File: src/rtl/div_mant_seq_pkg.sv
// Shared types and constants for the sequential mantissa divider.
// Build option: DIV_MANT_APPROX_EN (see div_mant_seq).
package div_mant_pkg;

    localparam int MANT_W = 23;
    localparam int SIG_W  = 24;
    localparam int Q_W    = 26;

    typedef enum logic [1:0] {
        IDLE,
        CALC,
        RND,
        DONE
    } state_t;

    localparam logic [1:0] EXC_NONE   = 2'b00;
    localparam logic [1:0] EXC_DIV0   = 2'b01;
    localparam logic [1:0] EXC_DENORM = 2'b10;

    // Hidden bit is 1 whenever the exponent field is non-zero.
    function automatic logic [SIG_W-1:0] significand(input logic [30:0] operand);
        return {|operand[30:23], operand[22:0]};
    endfunction

endpackage

File: src/rtl/div_mant_seq_if.sv
// Operand/result handshake bundle for div_mant_seq.
// master = operand producer / result consumer, slave = the divider.
interface div_mant_seq_if;
    import div_mant_pkg::*;

    logic              in_valid;
    logic              in_ready;
    logic [30:0]       a_operand;
    logic [30:0]       b_operand;
    logic              out_valid;
    logic              out_ready;
    logic              normalised;
    logic [MANT_W-1:0] quotient_mantissa;
    logic [1:0]        exc;

    modport master (
        output in_valid, a_operand, b_operand, out_ready,
        input  in_ready, out_valid, normalised, quotient_mantissa, exc
    );

    modport slave (
        input  in_valid, a_operand, b_operand, out_ready,
        output in_ready, out_valid, normalised, quotient_mantissa, exc
    );

endinterface

File: src/rtl/div_mant_seq_round.sv
// Single-position normalise plus round-half-up of the raw 26-bit quotient.
// The 23-bit sum wraps on carry-out, the same as the mantissa multiplier.
module div_mant_round
    import div_mant_pkg::*;
(
    input  logic [Q_W-1:0]    q,
    output logic              normalised,
    output logic [MANT_W-1:0] mantissa
);

    // Pick the mantissa window from the integer bit, then add the guard bit.
    always_comb begin
        normalised = q[Q_W-1];
        if (q[Q_W-1]) begin
            mantissa = q[24:2] + MANT_W'(q[1]);
        end else begin
            mantissa = q[23:1] + MANT_W'(q[0]);
        end
    end

endmodule

File: src/rtl/div_mant_seq.sv
// Iterative restoring mantissa divider, one quotient bit per cycle.
// Build option: DIV_MANT_APPROX_EN limits CALC to APPROX_QBITS quotient bits;
// the default build computes all 26 bits exactly.
module div_mant_seq
    import div_mant_pkg::*;
#(
    parameter int APPROX_QBITS = 14
) (
    input  logic          clk,
    input  logic          rst,
    div_mant_seq_if.slave bus
);

`ifdef DIV_MANT_APPROX_EN
    localparam int ITERS = APPROX_QBITS;
`else
    // APPROX_QBITS has no effect in the exact build.
    localparam int ITERS = Q_W + 0 * APPROX_QBITS;
`endif
    localparam logic [4:0] LAST_CNT = 5'(Q_W - ITERS);

    state_t            state;
    logic [Q_W-1:0]    rem_r;
    logic [Q_W-1:0]    q_r;
    logic [4:0]        cnt;
    logic [SIG_W-1:0]  sb_r;
    logic [1:0]        fast_exc;
    logic              out_valid_r;
    logic              norm_r;
    logic [MANT_W-1:0] mant_r;
    logic [1:0]        exc_r;

    logic [SIG_W-1:0]  sa_in;
    logic [SIG_W-1:0]  sb_in;
    logic [Q_W-1:0]    sb_ext;
    logic              rnd_norm;
    logic [MANT_W-1:0] rnd_mant;

    assign sa_in  = significand(bus.a_operand);
    assign sb_in  = significand(bus.b_operand);
    assign sb_ext = {2'b00, sb_r};

    assign bus.in_ready          = (state == IDLE) && !rst;
    assign bus.out_valid         = out_valid_r;
    assign bus.normalised        = norm_r;
    assign bus.quotient_mantissa = mant_r;
    assign bus.exc               = exc_r;

    div_mant_round u_round (
        .q          (q_r),
        .normalised (rnd_norm),
        .mantissa   (rnd_mant)
    );

    // Control FSM and datapath; exception cases skip CALC and are published
    // from RND so they appear one edge after the accept.
    always_ff @(posedge clk) begin
        if (rst) begin
            state       <= IDLE;
            rem_r       <= '0;
            q_r         <= '0;
            cnt         <= '0;
            sb_r        <= '0;
            fast_exc    <= EXC_NONE;
            out_valid_r <= 1'b0;
            norm_r      <= 1'b0;
            mant_r      <= '0;
            exc_r       <= EXC_NONE;
        end else begin
            case (state)
                IDLE: begin
                    if (bus.in_valid) begin
                        sb_r  <= sb_in;
                        rem_r <= {2'b00, sa_in};
                        q_r   <= '0;
                        cnt   <= 5'd25;
                        if (sb_in == '0) begin
                            fast_exc <= EXC_DIV0;
                            state    <= RND;
                        end else if (!sb_in[SIG_W-1]) begin
                            fast_exc <= EXC_DENORM;
                            state    <= RND;
                        end else begin
                            fast_exc <= EXC_NONE;
                            state    <= CALC;
                        end
                    end
                end
                CALC: begin
                    if (rem_r >= sb_ext) begin
                        q_r[cnt] <= 1'b1;
                        rem_r    <= (rem_r - sb_ext) << 1;
                    end else begin
                        rem_r    <= rem_r << 1;
                    end
                    cnt <= cnt - 5'd1;
                    if (cnt == LAST_CNT) begin
                        state <= RND;
                    end
                end
                RND: begin
                    out_valid_r <= 1'b1;
                    exc_r       <= fast_exc;
                    case (fast_exc)
                        EXC_DIV0: begin
                            norm_r <= 1'b0;
                            mant_r <= '0;
                        end
                        EXC_DENORM: begin
                            norm_r <= 1'b1;
                            mant_r <= '1;
                        end
                        default: begin
                            norm_r <= rnd_norm;
                            mant_r <= rnd_mant;
                        end
                    endcase
                    state <= DONE;
                end
                DONE: begin
                    if (bus.out_ready) begin
                        out_valid_r <= 1'b0;
                        state       <= IDLE;
                    end
                end
                default: state <= IDLE;
            endcase
        end
    end

endmodule
File: src/flat_wrapper.sv
// flat-port wrapper written by rule: the top's interface ports become plain ports
module div_mant_seq_flat import div_mant_pkg::*;
#(
    parameter int APPROX_QBITS = 14
)
  (clk, rst, bus_in_valid, bus_a_operand, bus_b_operand, bus_out_ready, bus_in_ready, bus_out_valid, bus_normalised, bus_quotient_mantissa, bus_exc);
  div_mant_seq_if bus_i ();
  input  logic clk;
  input  logic rst;
  input wire logic [$bits(bus_i.in_valid)-1:0] bus_in_valid;
  input wire logic [$bits(bus_i.a_operand)-1:0] bus_a_operand;
  input wire logic [$bits(bus_i.b_operand)-1:0] bus_b_operand;
  input wire logic [$bits(bus_i.out_ready)-1:0] bus_out_ready;
  output wire logic [$bits(bus_i.in_ready)-1:0] bus_in_ready;
  output wire logic [$bits(bus_i.out_valid)-1:0] bus_out_valid;
  output wire logic [$bits(bus_i.normalised)-1:0] bus_normalised;
  output wire logic [$bits(bus_i.quotient_mantissa)-1:0] bus_quotient_mantissa;
  output wire logic [$bits(bus_i.exc)-1:0] bus_exc;
  assign bus_i.in_valid = bus_in_valid;
  assign bus_i.a_operand = bus_a_operand;
  assign bus_i.b_operand = bus_b_operand;
  assign bus_i.out_ready = bus_out_ready;
  assign bus_in_ready = bus_i.in_ready;
  assign bus_out_valid = bus_i.out_valid;
  assign bus_normalised = bus_i.normalised;
  assign bus_quotient_mantissa = bus_i.quotient_mantissa;
  assign bus_exc = bus_i.exc;
  div_mant_seq #(.APPROX_QBITS(APPROX_QBITS)) u_core (.clk(clk), .rst(rst), .bus(bus_i));
endmodule
File: config.mk
export PLATFORM = asap7
export DESIGN_NAME = div_mant_seq_flat
export DESIGN_NICKNAME = d
export VERILOG_FILES = /design/src/rtl/div_mant_seq_pkg.sv /design/src/rtl/div_mant_seq_if.sv /design/src/rtl/div_mant_seq_round.sv /design/src/rtl/div_mant_seq.sv /design/src/flat_wrapper.sv
export SDC_FILE = /design/constraint.sdc
export NUM_CORES = 1
export LEC_CHECK = 0
export BUFFER_PORTS_ARGS = -buffer_cell BUFx2_ASAP7_75t_R
export CAP_MARGIN = 0
export CORE_AREA = 1.5 1.5 15.4 15.6
export CORNER = TC
export DETAILED_ROUTE_END_ITERATION = 12
export DIE_AREA = 0 0 16.9 17.1
export PLACE_DENSITY_LB_ADDON = 0.25
export SLEW_MARGIN = 20
export SYNTH_ARGS = -nofsm -noshare
export SYNTH_HDL_FRONTEND = slang
export SYNTH_SLANG_ARGS = --single-unit
File: constraint.sdc
# times in ps, capacitances in fF
create_clock -name clk -period 460 [get_ports clk]
set_input_delay 46 -clock clk [delete_from_list [all_inputs] [get_ports clk]]
set_output_delay 46 -clock clk [all_outputs]
set_load 1 [all_outputs]
==> impl_metrics.env, run 1 <==
export IMPL_slew_viol_final=0
export IMPL_hold_path_class="in2reg"
export IMPL_relSlewSlack=0.453
export IMPL_wl_um=2540
export IMPL_antenna_cells=0
export IMPL_cpLargestDelayFamily="compound AO/OA/AOI/OAI gates"
export IMPL_setup_viol=0
export IMPL_io_buffers=93
export IMPL_p_sw_frac=0.372
export IMPL_wl_per_cell_um=2.24
export IMPL_crit_slowest_cell="DFFHQNx1"
export IMPL_startpoint_type="flop"
export IMPL_initial_core_util=0.594
export IMPL_drive_gt1_frac=0.379
export IMPL_grt_pass1_vias=8024
export IMPL_numCtsBuffers=9
export IMPL_gp_congestion=0.575
export IMPL_clock_sink_count=112
export IMPL_synth_area_leaders="DFFHQNx1, XNOR2x2, OA21x2, AO21x1, INVx1"
export IMPL_async_reset_ff_frac=0
export IMPL_cp_max_fo=28
export IMPL_cp_arrival_ps=520
export IMPL_pre_cts_ws_ps=15.5
export IMPL_cts_root_buffer="BUFx4"
export IMPL_wl_m3_um=1170
export IMPL_grt_pass1_wl_um=3960
export IMPL_core_area_um2=191
export IMPL_ys_warn_count=1
export IMPL_comb_power_share=0.485
export IMPL_regArea_um2=32.7
export IMPL_power_switching_uw=418
export IMPL_whs_path_depth=3
export IMPL_end_kind="flop"
export IMPL_worst_slack_ps=9.26
export IMPL_mostFrequentLayoutCell="BUFx2"
export IMPL_dp_hpwl_um=1900
export IMPL_viasPerCell=7.97
export IMPL_vdd_drop_max_uv=3680
export IMPL_path_clk_slew_ps=37
export IMPL_final_cells=1133
export IMPL_ys_flop_type="DFFHQNx1"
export IMPL_clockBufferDepth=2
export IMPL_top_layer_used="M5"
export IMPL_timing_final_hold_violations=0
export IMPL_die_x_um=16.9
export IMPL_fin_skew_ps=8.40
export IMPL_grt_max_degree=36
export IMPL_htree_levels=3
export IMPL_die_h_um=17.1
export IMPL_synth_fp_nets=998
export IMPL_overflow=0
export IMPL_dp_cells=1090
export IMPL_insertion_delay_ps=73
export IMPL_max_stage_delay_ps=64
export IMPL_final_cell_mix="BUFx2, DFFHQNx1, INVx1"
export IMPL_nFillCells=1066
export IMPL_path_depth=13
export IMPL_tritoncts="built"
export IMPL_worstPathCellList="INVx1 -> AND2x2 -> FAx1 -> MAJx2 -> MAJx2 -> AOI22x1 -> AO211x2 -> AO21x1 -> OA211x2 -> BUFx10 -> OR3x1 -> AO32x1 -> OA21x2"
export IMPL_ys_seq_area_frac=0.288
export IMPL_io_pins=94
export IMPL_internal_power_uw=704
export IMPL_rr_worst_depth=13
export IMPL_dieArea_um2=289
export IMPL_tightest_slew_ps=175
export IMPL_multi_input_comb_area_um2=71.8
export IMPL_wl_m4_um=283
export IMPL_yosys_area_top_type="DFFHQNx1"
export IMPL_vias=9026
export IMPL_fin_hold_ws_ps=2.75
export IMPL_antenna_left=0
export IMPL_p_per_area_nw_per_um2=8920
export IMPL_m2Wirelength_um=1020
export IMPL_synth_seq_cells=112
export IMPL_nNetsFinal=1093
export IMPL_p_seq_frac=0.332
export IMPL_layout_min_cycle_time_ps=451
export IMPL_syn_area_um2=114
export IMPL_power_leakage_uw=0.111
export IMPL_synthCells=931
export IMPL_grt_usage=0.104
export IMPL_critPathKind="reg2reg"
export IMPL_syn_to_final_growth_pct=10.8
export IMPL_drc=0
export IMPL_rows=51
export IMPL_drv_cap=0
export IMPL_cp_common_cell="MAJx2"
export IMPL_first_pass_iters=4
export IMPL_fin_crit_sh=0.980
export IMPL_drt_iter0_markers=226
export IMPL_synth_avg_cell_area_um2=0.122
export IMPL_cp_num_buf_inv=2
export IMPL_yosysTopAreaCellShare=0.288
export IMPL_status="complete, no violations"
export IMPL_crit_required_ps=529
export IMPL_setup_tns_final_ps=0
export IMPL_yosysUniqueCellTypes=43
export IMPL_p_clk_frac=0.183
export IMPL_rsz0062_at_grt="yes"
export IMPL_fmaxAchievable_mhz=2220
## worst paths after layout
path,from,endpoint,slack (ps)
setup / recovery,u_core.sb_r[0],u_core.rem_r[11],9
hold / removal,bus_out_ready,u_core.bus.out_valid,3
setup reg to reg,u_core.sb_r[0],u_core.rem_r[11],9
hold reg to reg,u_core.bus.quotient_mantissa[20],u_core.bus.quotient_mantissa[20],63
## Yosys cell counts, drive strengths merged, types with 2 or more instances
master and count:
MAJ 19, AO21 54, AOI221 3, OA211 28, OAI22 5, AO32 39
XOR2 8, OA21 53, AO221 11, AOI21 36, OR3 51, AOI22 2
OR4 35, INV 106, OR2 15, NOR2 25, AND3 39, OR5 7
AOI211 9, AND4 5, BUF 61, OAI21 37, NAND3 3, AND2 48
OA31 2, NAND2 52, AO22 8, DFFHQN 112, XNOR2 51
## logic make-up (layout without fill, tap and decap cells)
logic type               after synthesis  count (layout)  share of synthesized area
adder cells (fa/ha/maj)               20              20                     0.0238
AND/OR/NAND/NOR                      282             282                      0.228
flip-flops                           112             112                      0.288
AO/OA/AOI/OAI                        291             292                      0.295
XOR/XNOR                              59              59                     0.0838
buffers and inverters                167             266                     0.0813
## power groups by stage
stage | Sequential [uW] | Clock [uW] | Combinational [uW]
floorplan | 374 | 0 | 480
global placement | 385 | 0 | 527
detailed placement | 385 | 0 | 530
CTS | 372 | 205 | 535
global route | 375 | 213 | 566
finish | 372 | 205 | 545
## worst reg2reg max path: stages, from the launching register on
cell and delay, ps:
DFFHQNx1 64, INVx1 17, AND2x2 25, FAx1 31, MAJx2 33, MAJx2 31
AOI22x1 17, AO211x2 28, AO21x1 27, OA211x2 44, BUFx10 38, OR3x1 41
AO32x1 29, OA21x2 24
## flip-flops by register name, indices dropped and copies added, names as in the netlist
name and flops:
u_core.bus.exc 2, u_core.rem_r 26, u_core.bus.quotient_mantissa 23, u_core.state 2, u_core.bus.out_valid 1, u_core.q_r 26
u_core.bus.normalised 1, u_core.fast_exc 2, u_core.cnt 5, u_core.sb_r 24
## layer usage
layer	vias up	global-route usage
M1	3486	-
M4	73	0.0295
M7	-	0
M6	0	0
M5	0	0.0188
M3	593	0.198
M2	4874	0.258
## what timing repair did
item                                    CTS  global route
endpoints found under the hold margin    24             0
hold buffers                             24             0
setup buffers                             0             2
endpoints found under the setup margin    0            27
resized for setup                         0             2
## through the flow
stage,power [uW],utilization,instance area (um2)
floorplan,854,-,114
global placement,911,0.633,121
detailed placement,915,0.633,121
CTS,1110,0.657,126
global route,1150,0.659,126
finish,1120,0.659,126
## area by class of cell
class / instances / area share
well taps: 102 / 0.0236
repair buffers: 144 / 0.0882
clock buffers: 14 / 0.0181
flip-flops and latches: 112 / 0.259
multi-input cells: 653 / 0.570
inverters: 106 / 0.0370
clock inverters: 2 / 0.00348
No activity file was read; power rests on OpenSTA's default activity.
==> run 2, diff against run 1 <==
- CORE_AREA: 1.5 1.5 15.4 15.6 -> 1.5 1.5 15.7 15.9
- DIE_AREA: 0 0 16.9 17.1 -> 0 0 17.2 17.4
- SYNTH_HIERARCHICAL: unset -> 1
- SYNTH_MINIMUM_KEEP_SIZE: unset -> 0
==> impl_metrics.env, run 2 <==
export IMPL_status="complete, no violations"
export IMPL_power_switching_uw=559
export IMPL_startpoint_type="flop"
export IMPL_yosysTopAreaCellShare=0.277
export IMPL_dieArea_um2=299
export IMPL_drc=0
export IMPL_grt_max_degree=82
export IMPL_crit_required_ps=526
export IMPL_first_pass_iters=4
export IMPL_syn_to_final_growth_pct=8.01
export IMPL_synthCells=965
export IMPL_clockBufferDepth=2
export IMPL_wl_per_cell_um=2.17
export IMPL_initial_core_util=0.594
export IMPL_largest_registers="u_core/q_r (26), u_core/rem_r (26), u_core/sb_r (24)"
export IMPL_die_x_um=17.2
export IMPL_pre_cts_ws_ps=26.5
export IMPL_clock_sink_count=112
export IMPL_path_clk_slew_ps=34
export IMPL_nFillCells=1084
export IMPL_end_kind="flop"
export IMPL_antenna_left=0
export IMPL_setup_viol=0
export IMPL_hp_start="bus_out_ready"
export IMPL_drive_gt1_frac=0.375
export IMPL_cp_arrival_ps=508
export IMPL_nNetsFinal=1112
export IMPL_p_seq_frac=0.273
export IMPL_die_h_um=17.4
export IMPL_synth_common_cells="INVx1, DFFHQNx1, AO21x1, AND2x2, AND3x1"
export IMPL_drt_iter0_markers=229
export IMPL_tritoncts="built"
export IMPL_final_cell_mix="INVx1, BUFx2, DFFHQNx1"
export IMPL_rows=52
export IMPL_synth_avg_cell_area_um2=0.122
export IMPL_wl_um=2500
export IMPL_viasPerCell=7.86
export IMPL_ys_seq_area_frac=0.277
export IMPL_rsz0062_at_grt="no"
export IMPL_fin_skew_ps=8.25
export IMPL_reg2reg_slack_ps=18
export IMPL_vias=9070
export IMPL_vdd_drop_max_uv=4780
export IMPL_synth_fp_nets=1032
export IMPL_hold_path_class="in2reg"
export IMPL_grt_pass1_vias=7892
export IMPL_io_pins=94
export IMPL_yosysUniqueCellTypes=47
export IMPL_synth_area_leaders="DFFHQNx1, XNOR2x2, AO21x1, AND2x2, AO22x1"
export IMPL_htree_levels=3
export IMPL_regArea_um2=32.7
export IMPL_core_area_um2=199
export IMPL_p_clk_frac=0.108
export IMPL_critPathKind="reg2reg"
export IMPL_setup_tns_final_ps=0
export IMPL_hold_end="u_core/bus.out_valid"
export IMPL_total_power_uw=1470
export IMPL_whs_path_depth=3
export IMPL_ys_warn_count=34
export IMPL_tightest_slew_ps=179
export IMPL_synth_seq_cells=112
export IMPL_antenna_cells=0
export IMPL_regToRegEndpoint="u_core/rem_r[15]"
export IMPL_gp_congestion=0.583
export IMPL_fmaxAchievable_mhz=2260
export IMPL_p_sw_frac=0.382
export IMPL_comb_power_share=0.619
export IMPL_internal_power_uw=906
export IMPL_timing_final_hold_violations=0
export IMPL_rr_worst_depth=11
export IMPL_insertion_delay_ps=72
export IMPL_async_reset_ff_frac=0
export IMPL_dp_hpwl_um=1870
export IMPL_yosysMostFrequentCell="INVx1"
export IMPL_multi_input_comb_area_um2=75.1
export IMPL_mostFrequentLayoutCell="INVx1"
export IMPL_ys_flop_type="DFFHQNx1"
export IMPL_r2r_start="u_core/sb_r[0]"
export IMPL_drv_cap=0
export IMPL_yosys_area_top_type="DFFHQNx1"
export IMPL_overflow=0
export IMPL_syn_area_um2=118
export IMPL_cts_root_buffer="BUFx4"
export IMPL_numCtsBuffers=9
export IMPL_fin_crit_sh=0.961
export IMPL_p_per_area_nw_per_um2=11500
export IMPL_layout_min_cycle_time_ps=442
export IMPL_cp_max_fo=19
export IMPL_worst_slack_ps=18.0
export IMPL_grt_pass1_wl_um=3970
export IMPL_fin_hold_ws_ps=5.85
export IMPL_io_buffers=93
export IMPL_grt_usage=0.0991
export IMPL_slew_viol_final=0
export IMPL_power_leakage_uw=0.112
export IMPL_relSlewSlack=0.440
-- run 2: cell types whose count changed after synthesis, sizes merged, moves of 16 or more --
cell / delta
OR3: -28
AO22: +38
OA21: -21
INV: +20
AND3: +18
AND2: +21
OAI21: -25
AND4: +19
OR4: -16
OAI22: +24
AOI21: -25
AO21: +39
-- run 2: final cells by class --
type / count / share of cell area
clock buffers: 10 / 0.00881
clock inverters: 6 / 0.00480
flip-flops and latches: 112 / 0.256
well taps: 104 / 0.0238
repair buffers: 127 / 0.0738
inverters: 126 / 0.0434
multi-input cells: 669 / 0.589
-- run 2: kinds of logic (layout without fill, tap and decap cells) --
group,Yosys count,count (layout),synth area share
flip-flops,112,112,0.277
adder cells (fa/ha/maj),14,14,0.0162
AND/OR/NAND/NOR,267,267,0.209
XOR/XNOR,82,82,0.113
buffers and inverters,184,269,0.0869
AO/OA/AOI/OAI,306,306,0.298
-- run 2: worst max-delay path: stages (launching register included) --
cell	delay, ps
DFFHQNx1	63
INVx1	18
AND2x2	26
FAx1	32
MAJx2	35
OA211x2	30
OR2x2	25
AOI221x1	23
OAI21x1	75
AND3x1	47
XNOR2x2	36
AO22x1	26
-- run 2: worst max path at each step --
stage,from,to,depth (start not counted)
after CTS,u_core/sb_r[0],u_core/rem_r[15],11
after detailed placement,u_core/sb_r[0],u_core/rem_r[6],11
final,u_core/sb_r[0],u_core/rem_r[15],11
after global placement,u_core/sb_r[0],u_core/rem_r[6],11
after floorplan,u_core/sb_r[0],u_core/rem_r[25],11
after global routing,u_core/sb_r[0],u_core/rem_r[15],11
-- run 2: power by group through the flow --
stage	Clock [uW]	Sequential, uW	Combinational, uW
after floorplan	0	406	812
after global placement	0	413	890
after detailed placement	0	414	895
after CTS	159	400	901
after global routing	167	404	943
final	158	400	907
-- run 2: layer usage --
layer	share of wire	vias up	wire [um]	track usage
M1	-	3577	-	-
M2	0.42	4822	1060	0.265
M3	0.42	611	1050	0.170
M4	0.13	60	318	0.0258
M5	0.028	0	69	0.0241
M6	0	0	0	0
M7	0	-	0	0
-- run 2: what timing repair did --
item                                   CTS  global route
resized for setup                        0             0
setup buffers                            0             0
endpoints found under the hold margin   24             0
hold buffers                            24             0
-- run 2: metrics by stage --
stage	cells	cell area, um2	util
finish	1154	127	0.642
global route	1154	127	0.642
CTS	1154	127	0.642
detailed placement	1114	124	0.624
global placement	1114	124	0.624
floorplan	965	118	-
==> run 3, diff against run 2 <==
- PLACE_DENSITY: unset -> 0.83
- PLACE_DENSITY_LB_ADDON: 0.25 -> unset
==> impl_metrics.env, run 3 (synthesis gave the netlist of run 2 again) <==
export IMPL_gp_congestion=0.585
export IMPL_core_area_um2=199
export IMPL_endpoint="u_core/rem_r[15]"
export IMPL_drt_iter0_markers=227
export IMPL_clock_sink_count=112
export IMPL_grt_pass1_wl_um=4060
export IMPL_die_h_um=17.4
export IMPL_wl_per_cell_um=2.20
export IMPL_crit_slowest_cell="OAI21x1"
export IMPL_r2r_start="u_core/sb_r[0]"
export IMPL_cts_resized=0
export IMPL_layout_min_cycle_time_ps=435
export IMPL_dp_hpwl_um=1900
export IMPL_timing_final_hold_violations=0
export IMPL_io_pins=94
export IMPL_setup_viol=0
export IMPL_vias=9304
export IMPL_cpLargestDelayFamily="compound AO/OA/AOI/OAI gates"
export IMPL_tightest_slew_ps=180
export IMPL_p_per_area_nw_per_um2=11600
export IMPL_numCtsBuffers=9
export IMPL_clockBufferDepth=2
export IMPL_grt_pass1_vias=8239
export IMPL_vdd_drop_max_uv=5300
export IMPL_htree_levels=3
export IMPL_largest_registers="u_core/q_r (26), u_core/rem_r (26), u_core/sb_r (24)"
export IMPL_syn_to_final_growth_pct=8.47
export IMPL_rr_worst_depth=11
export IMPL_crit_required_ps=530
export IMPL_rows=52
export IMPL_hp_start="rst"
export IMPL_critPathKind="reg2reg"
export IMPL_rsz0062_at_grt="no"
export IMPL_insertion_delay_ps=72
export IMPL_power_leakage_uw=0.113
export IMPL_final_cell_mix="INVx1, BUFx2, DFFHQNx1"
export IMPL_antenna_left=0
export IMPL_grt_max_degree=82
export IMPL_drc=0
export IMPL_postCtsHoldBufs=24
export IMPL_end_kind="flop"
export IMPL_setup_tns_final_ps=0
export IMPL_tritoncts="built"
export IMPL_nNetsFinal=1112
export IMPL_fin_crit_sh=0.946
export IMPL_fmaxAchievable_mhz=2300
export IMPL_critPathLaunch="u_core/sb_r[0]"
export IMPL_cts_root_buffer="BUFx4"
export IMPL_post_cts_repair_setup_buffers=0
export IMPL_viasPerCell=8.06
export IMPL_initial_core_util=0.594
export IMPL_mostFrequentLayoutCell="INVx1"
export IMPL_startpoint_type="flop"
export IMPL_drv_cap=0
export IMPL_path_clk_slew_ps=34
export IMPL_cp_arrival_ps=505
export IMPL_dieArea_um2=299
export IMPL_total_power_uw=1480
export IMPL_grt_usage=0.100
export IMPL_max_stage_delay_ps=76
export IMPL_io_buffers=93
export IMPL_fin_skew_ps=7.85
export IMPL_worstPathCellList="INVx1 -> AND2x2 -> FAx1 -> MAJx2 -> OA211x2 -> OR2x2 -> AOI221x1 -> OAI21x1 -> AND3x1 -> XNOR2x2 -> AO22x1"
export IMPL_relSlewSlack=0.439
export IMPL_reg2reg_slack_ps=25
export IMPL_status="complete, no violations"
export IMPL_slew_viol_final=0
export IMPL_hold_path_class="in2reg"
export IMPL_regToRegEndpoint="u_core/rem_r[15]"
export IMPL_overflow=0
export IMPL_wl_um=2540
export IMPL_cp_num_buf_inv=1
export IMPL_antenna_cells=0
export IMPL_first_pass_iters=4
export IMPL_die_x_um=17.2
export IMPL_cp_max_fo=19
export IMPL_drive_gt1_frac=0.375
export IMPL_path_depth=11
-- run 3: changes by cell type in the layout (fill, tap and decap cells not counted) --
cell,before,now
INVx5,2,1
CKINVDCx6p67,0,1
CKINVDCx5p33,0,1
INVx3,2,1
BUFx10,1,2
INVx8,1,0
-- run 3: worst min path at each step --
stage / end / slack, ps / depth (start not counted)
after global placement: u_core/q_r[1] / 52 / 1
after global routing: u_core/cnt[2] / 1 / 2
after detailed placement: u_core/q_r[6] / 53 / 1
after floorplan: u_core/q_r[24] / 51 / 1
final: u_core/cnt[2] / 5 / 2
after CTS: u_core/cnt[2] / 3 / 2
-- run 3: per-stage QoR --
stage | setup WS, ps | hold WS (ps) | instances | util | area, um2
after floorplan | 62.3 | 50.9 | 965 | - | 118
after CTS | 25.3 | 2.61 | 1154 | 0.644 | 128
after global routing | 5.81 | 1.05 | 1154 | 0.644 | 128
after detailed placement | 27.7 | 52.8 | 1114 | 0.624 | 124
final | 24.9 | 4.74 | 1154 | 0.644 | 128
after global placement | 36.6 | 52.2 | 1114 | 0.624 | 124
-- run 3: per-layer routing --
layer	vias up	track usage	part of all wire	wire, um
M7	-	0	0	0
M6	2	0	0.0012	3
M5	4	0.0220	0.022	55
M4	53	0.0225	0.12	298
M3	702	0.185	0.45	1130
M2	4968	0.259	0.41	1050
M1	3575	-	-	-
-- run 3: layout make-up --
| cell class | instances | area, um2 |
|---|---|---|
| clock buffers | 11 | 1.33 |
| flip-flops and latches | 112 | 32.7 |
| clock inverters | 5 | 0.962 |
| multi-input cells | 669 | 75.1 |
| well taps | 104 | 3.03 |
| inverters | 126 | 5.53 |
| repair buffers | 127 | 9.40 |
| fillers | 1031 | 70.6 |
-- run 3: worst reg2reg max path: stages, from the launching register on --
cell,delay (ps)
DFFHQNx1,65
INVx1,18
AND2x2,26
FAx1,32
MAJx2,34
OA211x2,29
OR2x2,25
AOI221x1,24
OAI21x1,76
AND3x1,47
XNOR2x2,35
AO22x1,25
-- run 3: where the power goes --
part	internal, uW	leakage (uW)	switching [uW]	total (uW)
combinational	498	0.0854	412	909
clock	61.5	0.00236	106	168
sequential	356	0.0249	46.2	402
total	915	0.113	564	1480
